`src/rtl/rom_burst_reader.sv`:
```
// rom_burst_reader: burst address sequencer for a synchronous ROM.
// A start request walks `length` consecutive (wrapping) addresses from
// base_addr. Each returned byte goes into a small skid FIFO whose head is
// registered, so the consumer sees a valid/ready stream without losing or
// duplicating bytes. Issue is credit-limited so the FIFO can never overflow.
module rom_burst_reader #(
  parameter int ADDR_W  = 10,
  parameter int DATA_W  = 8,
  parameter int ROM_LAT = 1,
  parameter int FIFO_D  = 4
) (
  input  logic              clk,
  input  logic              rst,
  input  logic              start,
  input  logic [ADDR_W-1:0] base_addr,
  input  logic [ADDR_W:0]   length,
  output logic [ADDR_W-1:0] rom_addr,
  input  logic [DATA_W-1:0] rom_data,
  output logic [DATA_W-1:0] out_data,
  output logic              out_valid,
  input  logic              out_ready,
  output logic              busy,
  output logic              done
);

  // Occupancy counter must hold 0..FIFO_D; pointers index 0..FIFO_D-1.
  localparam int CNT_W = $clog2(FIFO_D + 1);
  localparam int PTR_W = (FIFO_D > 1) ? $clog2(FIFO_D) : 1;
  localparam logic [CNT_W:0]    DEPTH_C = (CNT_W + 1)'(FIFO_D);
  localparam logic [PTR_W-1:0]  LAST_PTR_C = PTR_W'(FIFO_D - 1);
  localparam logic [CNT_W-1:0]  ONE_C = CNT_W'(1);
  localparam logic [ADDR_W:0]   LEN_ONE_C = (ADDR_W + 1)'(1);

  typedef enum logic [1:0] {
    ST_IDLE  = 2'd0,
    ST_ISSUE = 2'd1,
    ST_DRAIN = 2'd2,
    ST_DONE  = 2'd3
  } state_t;

  // Circular pointer advance that also works for non-power-of-two depths.
  function automatic logic [PTR_W-1:0] ptr_inc(input logic [PTR_W-1:0] p);
    logic [PTR_W-1:0] r;
    if (p == LAST_PTR_C) begin
      r = {PTR_W{1'b0}};
    end else begin
      r = p + PTR_W'(1);
    end
    return r;
  endfunction

  // Control state
  state_t              state_r;
  state_t              state_s;
  logic [ADDR_W-1:0]   addr_cnt_r;
  logic [ADDR_W:0]     remain_r;
  logic [ROM_LAT-1:0]  pipe_r;

  // Registered outputs
  logic [ADDR_W-1:0]   rom_addr_r;
  logic [DATA_W-1:0]   out_data_r;
  logic                out_valid_r;
  logic                busy_r;
  logic                done_r;

  // Skid FIFO storage (out_data_r mirrors the entry at rd_ptr_r)
  logic [DATA_W-1:0]   mem_r [FIFO_D];
  logic [PTR_W-1:0]    wr_ptr_r;
  logic [PTR_W-1:0]    rd_ptr_r;
  logic [CNT_W-1:0]    count_r;

  // Combinational helpers
  logic                issue_s;
  logic                load_s;
  logic [ADDR_W-1:0]   issue_addr_s;
  logic                push_s;
  logic                pop_s;
  logic [CNT_W-1:0]    in_flight_s;
  logic                credit_ok_s;
  logic [CNT_W-1:0]    count_next_s;
  logic [PTR_W-1:0]    rd_ptr_next_s;
  logic [DATA_W-1:0]   head_next_s;

  assign rom_addr  = rom_addr_r;
  assign out_data  = out_data_r;
  assign out_valid = out_valid_r;
  assign busy      = busy_r;
  assign done      = done_r;

  // Credit accounting: words already buffered plus words still inside the ROM.
  always_comb begin
    in_flight_s = {CNT_W{1'b0}};
    for (int i = 0; i < ROM_LAT; i++) begin
      in_flight_s = in_flight_s + CNT_W'(pipe_r[i]);
    end
    credit_ok_s = (({1'b0, count_r} + {1'b0, in_flight_s}) < DEPTH_C);
    push_s      = pipe_r[ROM_LAT-1];
    pop_s       = out_valid_r & out_ready;
  end

  // Next-state logic and issue decision; the first address goes out with start.
  always_comb begin
    state_s = state_r;
    issue_s = 1'b0;
    load_s  = 1'b0;
    case (state_r)
      ST_IDLE: begin
        if (start) begin
          if (length == {(ADDR_W + 1){1'b0}}) begin
            state_s = ST_DONE;
          end else begin
            load_s  = 1'b1;
            issue_s = 1'b1;
            if (length == LEN_ONE_C) begin
              state_s = ST_DRAIN;
            end else begin
              state_s = ST_ISSUE;
            end
          end
        end else begin
          state_s = ST_IDLE;
        end
      end
      ST_ISSUE: begin
        if (credit_ok_s) begin
          issue_s = 1'b1;
          if (remain_r == LEN_ONE_C) begin
            state_s = ST_DRAIN;
          end else begin
            state_s = ST_ISSUE;
          end
        end else begin
          state_s = ST_ISSUE;
        end
      end
      ST_DRAIN: begin
        if ((count_r == ONE_C) && pop_s && (in_flight_s == {CNT_W{1'b0}})) begin
          state_s = ST_DONE;
        end else begin
          state_s = ST_DRAIN;
        end
      end
      ST_DONE: begin
        state_s = ST_IDLE;
      end
      default: begin
        state_s = ST_IDLE;
      end
    endcase
    if (load_s) begin
      issue_addr_s = base_addr;
    end else begin
      issue_addr_s = addr_cnt_r;
    end
  end

  // FIFO bookkeeping: next occupancy and the value the registered head takes.
  always_comb begin
    count_next_s  = count_r;
    rd_ptr_next_s = ptr_inc(rd_ptr_r);
    head_next_s   = out_data_r;
    case ({push_s, pop_s})
      2'b10:   count_next_s = count_r + ONE_C;
      2'b01:   count_next_s = count_r - ONE_C;
      default: count_next_s = count_r;
    endcase
    if (pop_s && (count_r > ONE_C)) begin
      head_next_s = mem_r[rd_ptr_next_s];
    end else if (push_s && ((count_r == {CNT_W{1'b0}}) || (pop_s && (count_r == ONE_C)))) begin
      head_next_s = rom_data;
    end else begin
      head_next_s = out_data_r;
    end
  end

  // State register plus registered busy/done derived from the next state.
  always_ff @(posedge clk or negedge rst) begin
    if (!rst) begin
      state_r <= ST_IDLE;
      busy_r  <= 1'b0;
      done_r  <= 1'b0;
    end else begin
      state_r <= state_s;
      busy_r  <= (state_s != ST_IDLE);
      done_r  <= (state_s == ST_DONE);
    end
  end

  // Address walker: ROM address, next address, remaining words, in-flight pipe.
  always_ff @(posedge clk or negedge rst) begin
    if (!rst) begin
      rom_addr_r <= {ADDR_W{1'b0}};
      addr_cnt_r <= {ADDR_W{1'b0}};
      remain_r   <= {(ADDR_W + 1){1'b0}};
      pipe_r     <= {ROM_LAT{1'b0}};
    end else begin
      pipe_r[0] <= issue_s;
      for (int i = 1; i < ROM_LAT; i++) begin
        pipe_r[i] <= pipe_r[i-1];
      end
      if (issue_s) begin
        rom_addr_r <= issue_addr_s;
        addr_cnt_r <= issue_addr_s + ADDR_W'(1);
        if (load_s) begin
          remain_r <= length - LEN_ONE_C;
        end else begin
          remain_r <= remain_r - LEN_ONE_C;
        end
      end else begin
        rom_addr_r <= rom_addr_r;
        addr_cnt_r <= addr_cnt_r;
        remain_r   <= remain_r;
      end
    end
  end

  // Skid FIFO: storage, pointers, occupancy and the registered stream head.
  always_ff @(posedge clk or negedge rst) begin
    if (!rst) begin
      for (int i = 0; i < FIFO_D; i++) begin
        mem_r[i] <= {DATA_W{1'b0}};
      end
      wr_ptr_r    <= {PTR_W{1'b0}};
      rd_ptr_r    <= {PTR_W{1'b0}};
      count_r     <= {CNT_W{1'b0}};
      out_data_r  <= {DATA_W{1'b0}};
      out_valid_r <= 1'b0;
    end else begin
      if (push_s) begin
        mem_r[wr_ptr_r] <= rom_data;
        wr_ptr_r        <= ptr_inc(wr_ptr_r);
      end else begin
        wr_ptr_r <= wr_ptr_r;
      end
      if (pop_s) begin
        rd_ptr_r <= rd_ptr_next_s;
      end else begin
        rd_ptr_r <= rd_ptr_r;
      end
      count_r     <= count_next_s;
      out_data_r  <= head_next_s;
      out_valid_r <= (count_next_s != {CNT_W{1'b0}});
    end
  end

endmodule

```
`config.mk`:
```
export PLATFORM = asap7
export DESIGN_NAME = rom_burst_reader
export DESIGN_NICKNAME = d
export VERILOG_FILES = /design/src/rtl/rom_burst_reader.sv
export SDC_FILE = /design/constraint.sdc
export NUM_CORES = 1
export LEC_CHECK = 0
export BUFFER_PORTS_ARGS = -buffer_cell BUFx2_ASAP7_75t_R
export CAP_MARGIN = 20
export CORE_MARGIN = 2
export CORE_UTILIZATION = 45
export CORNER = WC
export CTS_CLUSTER_DIAMETER = 8
export DETAILED_ROUTE_END_ITERATION = 16
export PLACE_DENSITY = 0.65
export SLEW_MARGIN = 20
export SYNTH_ARGS = -nofsm -noshare
export SYNTH_HDL_FRONTEND = slang
export SYNTH_SLANG_ARGS = --single-unit
```
`constraint.sdc`:
```
# times in ps, capacitances in fF
create_clock -name clk -period 651 [get_ports clk]
set_clock_uncertainty 10 [all_clocks]
set_input_delay 65.1 -clock clk [delete_from_list [all_inputs] [get_ports clk]]
set_output_delay 65.1 -clock clk [all_outputs]
set_load 1 [all_outputs]
```
`asap7_excerpts/config.mk`:
```
# Excerpt of asap7/config.mk
# A value set with ?= is a default, which the design's own settings replace.
export DONT_USE_CELLS          = *x1p*_ASAP7* *xp*_ASAP7*
export DONT_USE_CELLS          += SDF* ICG*
export PLACE_DENSITY ?= 0.60
export MIN_ROUTING_LAYER       ?= M2
export MIN_CLK_ROUTING_LAYER   ?= M4
export MAX_ROUTING_LAYER       ?= M7
```
`asap7_excerpts/tech.lef`:
```
# Excerpt of asap7/lef/asap7_tech_1x_201209.lef
LAYER M1
  TYPE ROUTING ;
  DIRECTION VERTICAL ;
  PITCH 0.036 ;
  WIDTH 0.018 ;
END M1
LAYER M2
  TYPE ROUTING ;
  DIRECTION HORIZONTAL ;
  WIDTH 0.018 ;
  PITCH 0.045 0.036 ;
END M2
LAYER M3
  TYPE ROUTING ;
  DIRECTION VERTICAL ;
  PITCH 0.036 ;
  WIDTH 0.018 ;
END M3
LAYER M4
  TYPE ROUTING ;
  DIRECTION HORIZONTAL ;
  PITCH 0.048 ;
  WIDTH 0.024 ;
END M4
LAYER M5
  TYPE ROUTING ;
  DIRECTION VERTICAL ;
  PITCH 0.048 ;
  WIDTH 0.024 ;
END M5
LAYER M6
  TYPE ROUTING ;
  DIRECTION HORIZONTAL ;
  PITCH 0.064 ;
  WIDTH 0.032 ;
END M6
LAYER M7
  TYPE ROUTING ;
  DIRECTION VERTICAL ;
  PITCH 0.064 ;
  WIDTH 0.032 ;
  TYPE ROUTING ;
  DIRECTION VERTICAL ;
END M7
# Excerpt of asap7/lef/asap7sc7p5t_28_R_1x_220121a.lef
SITE asap7sc7p5t
  CLASS CORE ;
  SIZE 0.054 BY 0.270 ;
END asap7sc7p5t
```
`asap7_excerpts/setRC.tcl`:
```
# Excerpt of asap7/setRC.tcl
# kohm/um and fF/um, for estimates until the routed wires are extracted.
set_layer_rc -layer M2 -resistance 4.62311E-02 -capacitance 1.84542E-01
set_layer_rc -layer M3 -resistance 3.63251E-02 -capacitance 1.53955E-01
set_layer_rc -layer M4 -resistance 2.03083E-02 -capacitance 1.89434E-01
set_layer_rc -layer M5 -resistance 1.93005E-02 -capacitance 1.71593E-01
set_layer_rc -layer M6 -resistance 1.18619E-02 -capacitance 1.76146E-01
set_layer_rc -layer M7 -resistance 1.25311E-02 -capacitance 1.47030E-01
set_wire_rc -signal -resistance 3.23151E-02 -capacitance 1.73323E-01
set_wire_rc -clock -resistance 5.13971E-02 -capacitance 1.44549E-01
```
`asap7_excerpts/cells.lib`:
```
/* Parts of the Liberty data used for synthesis and timing (excerpt, values as in the source). It
   holds, for a selection of cell families, the type with the most total area after synthesis (run
   1). Some cells of the worst setup path after layout (run 1) are included. Delay tables are given
   for some arcs of that path, cut to the rows and columns near its slews and loads. Where several
   tables fit an arc's edges, the slowest sets its delay; tables that set no delay on this path are
   left out. All files have the units and conditions of the first. Other cells, attributes and
   tables are omitted. */
/* asap7/lib/NLDM/asap7sc7p5t_AO_RVT_SS_nldm_211120.lib.gz */
library (asap7sc7p5t_AO_RVT_SS_nldm_211120) {
  delay_model : table_lookup;
  capacitive_load_unit (1,ff);
  leakage_power_unit : "1pW";
  time_unit : "1ps";
  voltage_unit : "1V";
  nom_temperature : 100;
  nom_voltage : 0.63;
  operating_conditions (PVT_0P63V_100C) {
    process : 1;
    temperature : 100;
    voltage : 0.63;
  }
  cell (AO21x1_ASAP7_75t_R) {
    area : 0.08748;
    leakage_power () {
      value : 1595.57;
    }
    pin (Y) {
      direction : output;
      function : "(A1 * A2) + (B)";
    }
    pin (A1) {
      direction : input;
      capacitance : 0.514506;
    }
    pin (A2) {
      direction : input;
      capacitance : 0.528252;
    }
    pin (B) {
      direction : input;
      capacitance : 0.529141;
    }
  }
}
/* asap7/lib/NLDM/asap7sc7p5t_INVBUF_RVT_SS_nldm_220122.lib.gz */
library (asap7sc7p5t_INVBUF_RVT_SS_nldm_211120) {
  lu_table_template (delay_template_7x7_x1) {
    variable_1 : input_net_transition;
    variable_2 : total_output_net_capacitance;
  }
  cell (BUFx2_ASAP7_75t_R) {
    area : 0.0729;
    pin (Y) {
      direction : output;
      function : "A";
      timing () {
        related_pin : "A";
        timing_sense : positive_unate;
        timing_type : combinational;
        cell_rise (delay_template_7x7_x1) {
          index_1 ("40, 80, 160");
          index_2 ("2.88, 5.76, 11.52");
          values ( \
            "41.9959, 51.6744, 70.2806", \
            "52.3365, 62.1418, 80.8792", \
            "66.7068, 76.5867, 95.437" \
          );
        }
      }
    }
    pin (A) {
      direction : input;
      capacitance : 0.5065;
    }
  }
}
/* asap7/lib/NLDM/asap7sc7p5t_OA_RVT_SS_nldm_211120.lib.gz */
library (asap7sc7p5t_OA_RVT_SS_nldm_211120) {
  lu_table_template (delay_template_7x7_x1) {
    variable_1 : input_net_transition;
    variable_2 : total_output_net_capacitance;
  }
  cell (OA21x2_ASAP7_75t_R) {
    area : 0.10206;
    leakage_power () {
      value : 2495.68;
    }
    pin (Y) {
      direction : output;
      function : "(A1 * B) + (A2 * B)";
      timing () {
        related_pin : "B";
        timing_sense : positive_unate;
        timing_type : combinational;
        when : "(A1 * !A2)";
        cell_fall (delay_template_7x7_x1) {
          index_1 ("10, 20");
          index_2 ("1.44, 2.88, 5.76");
          values ( \
            "26.643, 31.1295, 38.8608", \
            "30.3804, 34.8714, 42.6134" \
          );
        }
      }
    }
    pin (A1) {
      direction : input;
      capacitance : 0.513005;
    }
    pin (A2) {
      direction : input;
      capacitance : 0.542924;
    }
    pin (B) {
      direction : input;
      capacitance : 0.531608;
    }
  }
}
/* asap7/lib/NLDM/asap7sc7p5t_SEQ_RVT_SS_nldm_220123.lib */
library (asap7sc7p5t_SEQ_RVT_SS_nldm_220123) {
  lu_table_template (delay_template_7x7) {
    variable_1 : input_net_transition;
    variable_2 : total_output_net_capacitance;
  }
  cell (DFFASRHQNx1_ASAP7_75t_R) {
    area : 0.37908;
    leakage_power () {
      value : 4004.39;
    }
    pin (QN) {
      direction : output;
      function : "IQN";
      timing () {
        related_pin : "CLK";
        timing_sense : non_unate;
        timing_type : rising_edge;
        cell_rise (delay_template_7x7) {
          index_1 ("20, 40");
          index_2 ("2.88, 5.76, 11.52");
          values ( \
            "102.605, 124.919, 163.711", \
            "109.524, 131.846, 170.7" \
          );
        }
      }
    }
    pin (CLK) {
      direction : input;
      capacitance : 0.433982;
    }
    pin (D) {
      direction : input;
      capacitance : 0.527811;
    }
    pin (RESETN) {
      direction : input;
      capacitance : 0.704025;
    }
    pin (SETN) {
      direction : input;
      capacitance : 1.02641;
    }
    ff (IQN,IQNN) {
      clear : "!SETN";
      clocked_on : "CLK";
      next_state : "!D";
      preset : "!RESETN";
    }
  }
}
/* asap7/lib/NLDM/asap7sc7p5t_SIMPLE_RVT_SS_nldm_211120.lib.gz */
library (asap7sc7p5t_SIMPLE_RVT_SS_nldm_211120) {
  lu_table_template (delay_template_7x7_x1) {
    variable_1 : input_net_transition;
    variable_2 : total_output_net_capacitance;
  }
  cell (AND3x1_ASAP7_75t_R) {
    area : 0.08748;
    pin (Y) {
      direction : output;
      function : "(A * B * C)";
      timing () {
        related_pin : "A";
        timing_sense : positive_unate;
        timing_type : combinational;
        cell_rise (delay_template_7x7_x1) {
          index_1 ("80, 160, 320");
          index_2 ("0.72, 1.44");
          values ( \
            "51.2541, 57.2655", \
            "64.2065, 70.3738", \
            "83.2078, 89.9313" \
          );
        }
      }
    }
    pin (A) {
      direction : input;
      capacitance : 0.548668;
    }
    pin (B) {
      direction : input;
      capacitance : 0.511133;
    }
    pin (C) {
      direction : input;
      capacitance : 0.510343;
    }
  }
  cell (NAND2x1_ASAP7_75t_R) {
    area : 0.08748;
    leakage_power () {
      value : 1019.9;
    }
    pin (Y) {
      direction : output;
      function : "(!A) + (!B)";
      timing () {
        related_pin : "B";
        timing_sense : negative_unate;
        timing_type : combinational;
        cell_fall (delay_template_7x7_x1) {
          index_1 ("40, 80");
          index_2 ("0.72, 1.44");
          values ( \
            "17.6222, 22.6604", \
            "22.5577, 29.4689" \
          );
        }
      }
    }
    pin (A) {
      direction : input;
      capacitance : 0.924899;
    }
    pin (B) {
      direction : input;
      capacitance : 0.924444;
    }
  }
  cell (NOR2x1_ASAP7_75t_R) {
    area : 0.08748;
    leakage_power () {
      value : 1352.53;
    }
    pin (Y) {
      direction : output;
      function : "(!A * !B)";
    }
    pin (A) {
      direction : input;
      capacitance : 0.940205;
    }
    pin (B) {
      direction : input;
      capacitance : 0.955654;
    }
  }
  cell (OR4x1_ASAP7_75t_R) {
    area : 0.10206;
    pin (Y) {
      direction : output;
      function : "(A) + (B) + (C) + (D)";
      timing () {
        related_pin : "D";
        timing_sense : positive_unate;
        timing_type : combinational;
        cell_fall (delay_template_7x7_x1) {
          index_1 ("20, 40, 80");
          index_2 ("0.72, 1.44, 2.88");
          values ( \
            "59.705, 66.0229, 76.118", \
            "62.8918, 69.2171, 79.3043", \
            "68.3739, 74.7798, 84.9038" \
          );
        }
      }
    }
    pin (A) {
      direction : input;
      capacitance : 0.553988;
    }
    pin (B) {
      direction : input;
      capacitance : 0.50988;
    }
    pin (C) {
      direction : input;
      capacitance : 0.505853;
    }
    pin (D) {
      direction : input;
      capacitance : 0.524946;
    }
  }
}
```
* Use of the excerpt's cells after synthesis (run 1) *
cells by type
  library cell      count  total area (sq um)
  DFFASRHQNx1       84     31.843
  AO21x1            61     5.336
  NOR2x1            50     4.374
  OA21x2            30     3.062
  NAND2x1           31     2.712
  BUFx2             22     1.604
  AND3x1            16     1.400
  OR4x1             8      0.816
  other types (29)  172    17.875
  total             474    69.022

* Cell delays on the worst setup path of the routed design (run 1) *
With extracted wires. A load is pins plus wire; the timer also models wire resistance, so a delay can differ from the table's value at that load.

launch
  path kind = register to register
  launch clock arrival = 93.4 ps

arcs
  library cell  arc        edges         input wire delay (ps)  input transition (ps)  load (fF)  arc delay (ps)  output arrival (ps)
  DFFASRHQNx1   CLK to QN  rise to rise  0.0                    38.1                   4.18       118.8           212.2
  AND3x1        A to Y     rise to rise  0.3                    82.0                   1.22       55.7            268.2
  OA31x2        B1 to Y    rise to rise  0.1                    28.6                   14.35      88.5            356.8
  BUFx2         A to Y     rise to rise  4.0                    119.0                  5.88       69.4            430.2
  NAND2x1       B to Y     rise to fall  0.3                    50.6                   0.59       17.9            448.4
  OA21x2        B to Y     fall to fall  0.0                    19.4                   3.04       35.0            483.5
  OR4x1         D to Y     fall to fall  0.2                    28.1                   0.48       58.9            542.5
  OA211x2       B to Y     fall to fall  0.0                    21.0                   1.34       57.4            600.0
  OAI22x1       A2 to Y    fall to rise  0.1                    23.7                   0.68       20.4            620.5

end of the path
  arrival = 620.6 ps
  required time = 700.3 ps
  path slack = 79.7 ps

==> metrics, run 1 <==
status finished, final reports clean; clk buf depth 2; CP max FO 16; crit-path cells AND3x1 > OA31x2 > BUFx2 > NAND2x1 > OA21x2 > OR4x1 > OA211x2 > OAI22x1; share of post-route cells with drive strength above 1 0.300; CTS tree built; total wire length 1.35 mm; startpoint type of the worst setup path flip-flop; period utilization 0.877; area grow syn2layout 16.4%; ANT cells 0; port bufs 53; Die Width 16.4 um; Final #Nets 648; Slew Limit Fails 0; post-synth top area share 0.461; worst r2r path cells 8; Post-synth top cells DFFASRHQNx1, AO21x1, NOR2x1, INVx1, NAND2x1; # hold bufs at CTS 11; most common cell in the netlist DFFASRHQNx1; CTS Root Buffer Type BUFx4; internal power 0.407 mW; hold path endpoint rom_addr[0]; DIE AREA 268 sq um; hold wc startpoint base_addr[0]; Initial Util 0.461; Detail Route Antenna Nets 0; Cell Area, Placed 77.8 sq um; number of global-route vias before repair 4401; slew margin rel. 0.268; Clk pwr share 0.118; Cell Pwr Density 8060 nW/um^2; crit-path max cell delay 119 ps; Critical Path Sink Type flip-flop; DRC 0; combinational power share 0.495; drt first pass iters 3; Sw Ratio 0.370; placer congestion estimate 0.511; Crit-path slowest cell DFFASRHQNx1; Reg clk slew, reported paths 38 ps; Req. time, crit path 700 ps; cell count after synthesis 474; f_max 1.75 GHz; HP Class primary input to flip-flop; unrepaired setup endpoints after global routing no; cell accounting for the most synthesized area DFFASRHQNx1; P_leak 697 nW; Die H 16.4 um; total CTS buffers 9; Synthesis Warnings 1; core area 150 sq um; Hold Path Depth 3; Ports 54; Bufs and invs on worst path 1; Max-Cap Viols 0; pin count of the biggest net entering global routing 61; r2r setup slk 80 ps; NetSw 0.240 mW; async set or reset register ratio after synthesis 1.00; post-CTS setup buffer count 0; Final Cell Area 80.4 sq um; crit-path leading delay family compound AO/OA/AOI/OAI gates; GRT Util Overall 0.0624; H-tree depth 3; detailed router's first-iteration violation count 168; wire per inst 1.89 um; vias per cell 6.65; synth top area cells DFFASRHQNx1, AO21x1, NOR2x1, OA21x2, NAND2x1; clock period minus worst slack 571 ps; grt total ovfl 0; Worst-Margin Slew 234 ps; ys flop type DFFASRHQNx1; post-cts sizing count 0; Detail Placement HPWL 969 um; synth unique cells 37; Post-Route Setup TNS 0 ps; Final Power 0.647 mW; global-route wire length before repair 2.19 mm; Setup CP Type flip-flop to flip-flop; sequential area share after synthesis 0.461; syn avg cell area 0.146 sq um; Netlist Area Pre-Place 69.0 sq um; Finish-stage setup viols 0; Arr. time, crit path 621 ps; CTS Sinks 84; sequential share of power 0.387; RR Endpoint addr_cnt_r[2]; Peak VDD IR 1.81 mV; final hold violations 0; FF-to-FF Start state_r[1]; Synth Register Bits 84; placement row count 45; Worst-Skew Late Latency 95 ps; via count 4720
flip-flops by register name, summed over array words and instances (netlist names), 2 cells and up:
name,flops
out_data,8
wr_ptr_r,2
mem_r,32
count_r,3
remain_r,11
state_r,2
rom_addr,10
rd_ptr_r,2
addr_cnt_r,10
how the worst max path moves through the flow:
| stage | startpoint | end | slack (ps) | cells after the start |
|---|---|---|---|---|
| 3_5_place_dp | length[6] | addr_cnt_r[7] | 85 | 8 |
| 3_3_place_gp | state_r[1] | addr_cnt_r[2] | 93 | 8 |
| 2_1_floorplan | state_r[1] | addr_cnt_r[8] | 108 | 10 |
| 4_1_cts | state_r[1] | addr_cnt_r[2] | 82 | 8 |
| 5_1_grt | state_r[1] | addr_cnt_r[2] | 65 | 8 |
| 6_report | state_r[1] | addr_cnt_r[2] | 80 | 8 |
kinds of logic (layout without fill, tap and decap cells):
group	after synthesis	in the layout	share of synthesized area
simple gates	162	162	0.219
compound gates	135	135	0.209
flops	84	84	0.461
buf+inv	70	133	0.0589
xor+xnor	22	22	0.0511
other cells	1	84	0.000634
placed cells by master (no fill, tap or decap), types with 2 or more instances in the layout:
| master | Yosys | routed |
|---|---|---|
| AO21x1 | 61 | 61 |
| OAI22x1 | 5 | 5 |
| AND3x1 | 16 | 16 |
| NAND3x1 | 2 | 2 |
| OA21x2 | 30 | 30 |
| AND2x2 | 21 | 21 |
| OR3x1 | 16 | 16 |
| DFFASRHQNx1 | 84 | 84 |
| AND4x1 | 10 | 10 |
| INVx1 | 42 | 42 |
| AOI21x1 | 9 | 9 |
| BUFx8 | 0 | 2 |
| OAI21x1 | 8 | 8 |
| NOR2x1 | 50 | 50 |
| OR4x1 | 8 | 8 |
| BUFx4 | 0 | 9 |
| TIEHIx1 | 1 | 84 |
| AO33x2 | 2 | 2 |
| AO32x1 | 4 | 4 |
| NAND2x1 | 31 | 31 |
| OA211x2 | 4 | 4 |
| INVx3 | 1 | 4 |
| XNOR2x2 | 15 | 15 |
| BUFx2 | 22 | 72 |
| OA222x2 | 7 | 7 |
| BUFx3 | 3 | 2 |
| XOR2x2 | 7 | 7 |
| OR2x2 | 3 | 3 |
through the flow:
stage           util  worst slack, ps  cells  hold slack [ps]
4_1_cts        0.537             81.9    710             4.40
5_1_grt        0.537             65.4    710             2.81
3_5_place_dp   0.520             84.9    683             74.5
6_report       0.537             79.7    710             8.15
3_3_place_gp   0.520             92.7    683             73.4
2_1_floorplan      -              108    557             26.9
final cells by class:
class / instances / area, sq um
Fill cell: 760 / 69.2
Multi-Input combinational cell: 319 / 33.1
Sequential cell: 84 / 31.8
Timing Repair Buffer: 74 / 5.47
Tie cell: 84 / 3.67
Tap cell: 90 / 2.62
Inverter: 43 / 1.91
Clock buffer: 13 / 1.55
Clock inverter: 3 / 0.219
power by group through the flow:
stage | Sequential [mW] | Clock (mW) | Combinational [mW]
after CTS | 0.251 | 0.0772 | 0.322
final | 0.251 | 0.0763 | 0.320
after floorplan | 0.244 | 0 | 0.285
after detailed placement | 0.254 | 0 | 0.320
after global placement | 0.253 | 0 | 0.318
after global routing | 0.255 | 0.0810 | 0.338
worst min-delay path, stage by stage:
cell	delay, ps
BUFx2	29
NAND2x1	28
OAI21x1	16
metal layers:
metal / vias to the layer above / global-route usage / share of wire / routed length (um)
M7: - / 0 / 0 / 0
M6: 0 / 0 / 0 / 0
M5: 0 / 0.0195 / 0.031 / 42
M4: 37 / 0.0227 / 0.092 / 124
M3: 216 / 0.123 / 0.48 / 641
M2: 2655 / 0.140 / 0.40 / 537
M1: 1812 / - / - / -
Note: power is estimated with default switching activity, not from simulation.
==> run 2: changes to the inputs <==
--- a/config.mk
+++ b/config.mk
@@ -7,12 +7,14 @@
 export LEC_CHECK = 0
 export BUFFER_PORTS_ARGS = -buffer_cell BUFx2_ASAP7_75t_R
 export CAP_MARGIN = 20
+export CELL_PAD_IN_SITES_DETAIL_PLACEMENT = 1
+export CELL_PAD_IN_SITES_GLOBAL_PLACEMENT = 2
 export CORE_MARGIN = 2
-export CORE_UTILIZATION = 45
+export CORE_UTILIZATION = 41
 export CORNER = WC
 export CTS_CLUSTER_DIAMETER = 8
 export DETAILED_ROUTE_END_ITERATION = 16
-export PLACE_DENSITY = 0.65
+export PLACE_DENSITY = 0.82
 export SLEW_MARGIN = 20
 export SYNTH_ARGS = -nofsm -noshare
 export SYNTH_HDL_FRONTEND = slang
==> metrics, run 2 (synthesized netlist as in run 1, its figures left out) <==
grt total ovfl 0; final std cells w/o fill 714; final core utilization 0.493; core area 164 sq um; clock period minus worst slack 584 ps; H-tree depth 3; Setup CP Type flip-flop to flip-flop; DIE AREA 288 sq um; Largest regs mem_r x32, remain_r x11; pin count of the biggest net entering global routing 33; Req. time, crit path 728 ps; global-route wire length before repair 2.36 mm; Die H 17.0 um; Final Power 0.646 mW; GRT Util Overall 0.0639; wire length on M2 574 um; f_max 1.71 GHz; HP Class primary input to async pin; clk buf depth 2; total CTS buffers 9; via count 4730; placement row count 47; Slew Limit Fails 0; CTS Root Buffer Type BUFx4; final hold violations 0; Worst-Skew Late Latency 94 ps; Cell Pwr Density 8000 nW/um^2; CP max FO 19; slew margin rel. 0.270; Ports 54; Reg clk slew, reported paths 38 ps; Max-Cap Viols 0; period utilization 0.897; Initial Util 0.421; dpl cells 688; P_leak 704 nW; routed length on M4 127 um; Post-Route Setup TNS 0 ps; Arr. time, crit path 661 ps; Detail Placement HPWL 1.09 mm; commonest non-fill, non-tap cells in the layout DFFASRHQNx1, TIEHIx1, BUFx2, AO21x1, NOR2x1; Peak VDD IR 1.71 mV; DRC 0; unrepaired setup endpoints after global routing no; area grow syn2layout 17.0%; startpoint type of the worst setup path flip-flop; Critical Path Sink Type flip-flop; wire per inst 2.08 um; placer congestion estimate 0.530; Final #Nets 649; M3 Wirelength 734 um; Die Width 17.0 um; Worst-Margin Slew 234 ps; detailed router's first-iteration violation count 108; port bufs 53; Hold WS 6.81 ps; register name with the most flops mem_r; ANT cells 0; max reg flops 32; Finish-stage setup viols 0; # hold bufs at CTS 11; CTS tree built; status finished, final reports clean; number of global-route vias before repair 4645; post-CTS setup buffer count 0; total wire length 1.48 mm; vias per cell 6.62; Detail Route Antenna Nets 0; share of post-route cells with drive strength above 1 0.300; CTS Sinks 84; drt first pass iters 4; post-cts sizing count 0
[run 2: cell count changes in the layout (fill, tap and decap cells not counted)]
cell     delta
BUFx10      -1
INVx3       -3
BUFx2       +1
INVx4       +1
BUFx16f     +1
BUFx12f     +1
[run 2: per-layer routing]
layer	vias to the layer above	global-route usage	part of all wire
M1	1813	-	-
M2	2680	0.138	0.39
M3	194	0.130	0.49
M4	43	0.0239	0.086
M5	0	0.0192	0.031
M6	0	0	0
M7	-	0	0
[run 2: worst paths after layout]
kind	start	slack, ps	to	cells after the start
max	state_r[0]	67	addr_cnt_r[8]	8
min	rst	7	mem_r[12]	3
max reg2reg	state_r[0]	67	addr_cnt_r[8]	8
min reg2reg	rom_addr[9]	74	rom_addr[9]	1
max in group asynchronous	rst	546	mem_r[30]	3
min in group clk	base_addr[0]	8	addr_cnt_r[0]	3
[run 2: final cells by class]
class | instances | area (sq um)
Clock buffer | 14 | 1.49
Tie cell | 84 | 3.67
Tap cell | 94 | 2.74
Sequential cell | 84 | 31.8
Fill cell | 1125 | 83.0
Inverter | 43 | 1.91
Multi-Input combinational cell | 319 | 33.1
Timing Repair Buffer | 75 | 5.98
Clock inverter | 1 | 0.0875
[run 2: power breakdown]
part	internal, mW	switching [mW]	total [mW]
Combinational	0.172	0.151	0.323
Sequential	0.201	0.0503	0.252
Clock	0.0316	0.0393	0.0709
Total	0.405	0.240	0.646
[run 2: worst max-delay path, stage by stage, from the launching register on]
cell,delay (ps)
DFFASRHQNx1,115
AND3x1,56
OA31x2,91
BUFx5,79
NOR2x2,30
INVx3,54
OA21x2,55
OAI21x1,19
OA211x2,59
[run 2: stage by stage]
step                      setup slack (ps)  instance area, sq um
after floorplan                        108                  72.7
after global placement                46.4                  77.8
after detailed placement              39.0                  78.4
after CTS                             71.0                  80.8
after global routing                  49.6                  80.8
final                                 67.3                  80.8
==> run 3: changes to the inputs <==
--- a/config.mk
+++ b/config.mk
@@ -5,12 +5,13 @@
 export SDC_FILE = /design/constraint.sdc
 export NUM_CORES = 1
 export LEC_CHECK = 0
+export ABC_AREA = 1
 export BUFFER_PORTS_ARGS = -buffer_cell BUFx2_ASAP7_75t_R
 export CAP_MARGIN = 20
 export CELL_PAD_IN_SITES_DETAIL_PLACEMENT = 1
 export CELL_PAD_IN_SITES_GLOBAL_PLACEMENT = 2
 export CORE_MARGIN = 2
-export CORE_UTILIZATION = 41
+export CORE_UTILIZATION = 40
 export CORNER = WC
 export CTS_CLUSTER_DIAMETER = 8
 export DETAILED_ROUTE_END_ITERATION = 16
==> constraint.sdc (replaced) <==
# times in ps, capacitances in fF
create_clock -name clk -period 640 [get_ports clk]
set_clock_uncertainty 10 [all_clocks]
set_input_delay 64 -clock clk [delete_from_list [all_inputs] [get_ports clk]]
set_output_delay 64 -clock clk [all_outputs]
set_load 1 [all_outputs]
==> metrics, run 3 <==
Synthesis Warnings 1; Hold WS 13.0 ps; Initial Util 0.410; FF-to-FF Start state_r[0]; Worst-Margin Slew 241 ps; syn avg cell area 0.138 sq um; CTS tree built; Post-Route Setup TNS 0 ps; share of post-route cells with drive strength above 1 0.248; Ports 54; GRT Util Overall 0.0599; Hold Path Depth 3; total CTS buffers 9; unrepaired setup endpoints after global routing no; detailed router's first-iteration violation count 85; dpl ws 20.8 ps; post-cts sizing count 0; crit-path max cell delay 108 ps; Max-Cap Viols 0; vias per cell 6.47; global-route wire length before repair 2.33 mm; cell accounting for the most synthesized area DFFASRHQNx1; max reg flops 32; final hold violations 0; CP max FO 25; final std cells w/o fill 752; hold wc startpoint length[0]; startpoint type of the worst setup path flip-flop; Setup CP Type flip-flop to flip-flop; Post-synth top cells DFFASRHQNx1, INVx1, NOR2x1, AO21x1, NAND2x1; synth top area cells DFFASRHQNx1, NOR2x1, AO21x1, NAND2x1, INVx1; synth unique cells 37; HP Class primary input to flip-flop; cell count after synthesis 506; CTS Sinks 84; DRC 0; Slew Limit Fails 0; Worst-Skew Late Latency 96 ps; clock period minus worst slack 608 ps; post-synth top area share 0.457; P_leak 708 nW; Detail Placement HPWL 1.09 mm; Crit-path slowest cell DFFASRHQNx1; crit-path cells INVx2 > OR3x1 > AOI21x1 > NOR2x2 > INVx3 > AND2x2 > AOI21x1 > NAND2x2; status finished, final reports clean; grt total ovfl 0; port bufs 53; DIE AREA 296 sq um; Finish-stage setup viols 0; RR Endpoint addr_cnt_r[9]; ys flop type DFFASRHQNx1; wire per inst 1.93 um; Detail Route Antenna Nets 0; CTS Root Buffer Type BUFx4; GR peak layer M2; Largest regs mem_r x32, remain_r x11; most used cell, CP AOI21x1; number of global-route vias before repair 4594; H-tree depth 3; hold path endpoint remain_r[0]; Final #Nets 684; via count 4868; dpl cells 725; ANT cells 0; M3 Resource Use GR 0.119; f_max 1.64 GHz; Req. time, crit path 697 ps; # hold bufs at CTS 8; r2r setup slk 32 ps; post-CTS setup buffer count 0; Die Width 17.2 um; area grow syn2layout 16.7%; setup ws final 31.9 ps; worst r2r path cells 8; placer congestion estimate 0.520; period utilization 0.950; placement row count 48; commonest non-fill, non-tap cells in the layout DFFASRHQNx1, TIEHIx1, INVx1, BUFx2, NOR2x1; register name with the most flops mem_r; drt first pass iters 3; M2 GRT Util 0.133; pin count of the biggest net entering global routing 64; Die H 17.2 um; Arr. time, crit path 665 ps; total wire length 1.45 mm; Netlist Area Pre-Place 69.7 sq um; slew margin rel. 0.247; GR M4 Demand/Resource 0.0212; core area 170 sq um; async set or reset register ratio after synthesis 1.00; Peak VDD IR 1.85 mV; clk buf depth 2; sequential area share after synthesis 0.457; Critical Path Sink Type flip-flop; most common cell in the netlist DFFASRHQNx1; Cell Pwr Density 8230 nW/um^2; Synth Register Bits 84; Reg clk slew, reported paths 38 ps
run 3: how the worst max path moves through the flow:
stage | startpoint | endpoint | slack (ps) | cells past startpoint
2_1_floorplan | state_r[0] | addr_cnt_r[9] | 102 | 11
3_3_place_gp | length[0] | addr_cnt_r[9] | 29 | 10
3_5_place_dp | length[4] | addr_cnt_r[9] | 21 | 10
4_1_cts | state_r[0] | addr_cnt_r[9] | 28 | 8
5_1_grt | state_r[0] | addr_cnt_r[9] | 7 | 8
6_report | state_r[0] | addr_cnt_r[9] | 32 | 8
run 3: final cells by class:
type	count	area, sq um
well taps	96	2.80
flip-flops and latches	84	31.8
multi-input cells	325	32.7
repair buffers	72	5.42
clock inverters	6	0.481
fillers	1172	88.7
tie cells	84	3.67
clock buffers	10	0.991
inverters	75	3.35
run 3: metrics by stage:
| step | util | instance area [sq um] | total power [mW] |
|---|---|---|---|
| global route | 0.478 | 81.3 | 0.701 |
| detailed placement | 0.464 | 79.0 | 0.604 |
| CTS | 0.477 | 81.0 | 0.672 |
| floorplan | - | 73.3 | 0.551 |
| global placement | 0.464 | 79.0 | 0.599 |
| finish | 0.478 | 81.3 | 0.670 |
run 3: routing by layer:
layer / routed length [um] / part of all wire
M7: 0 / 0
M6: 0 / 0
M5: 41 / 0.028
M2: 590 / 0.41
M4: 110 / 0.076
M3: 706 / 0.49
run 3: cell families (layout without fill, tap and decap cells):
family | count (synthesis) | in the layout | synth area share
AO/OA/AOI/OAI | 151 | 151 | 0.233
XOR/XNOR | 7 | 7 | 0.0163
buffers and inverters | 96 | 163 | 0.0726
flip-flops | 84 | 84 | 0.457
other | 1 | 84 | 0.000628
AND/OR/NAND/NOR | 167 | 167 | 0.220
run 3: worst max-delay path, delay by kind of cell, from the launching register on:
family	cells	cell delay [ps]
compound gates	2	118
buf+inv	2	116
flops	1	108
simple gates	4	225
run 3: where the power goes:
part | switching [mW] | leakage [nW] | internal (mW)
logic | 0.183 | 484 | 0.167
registers | 0.0462 | 200 | 0.204
clock network | 0.0441 | 23.2 | 0.0246
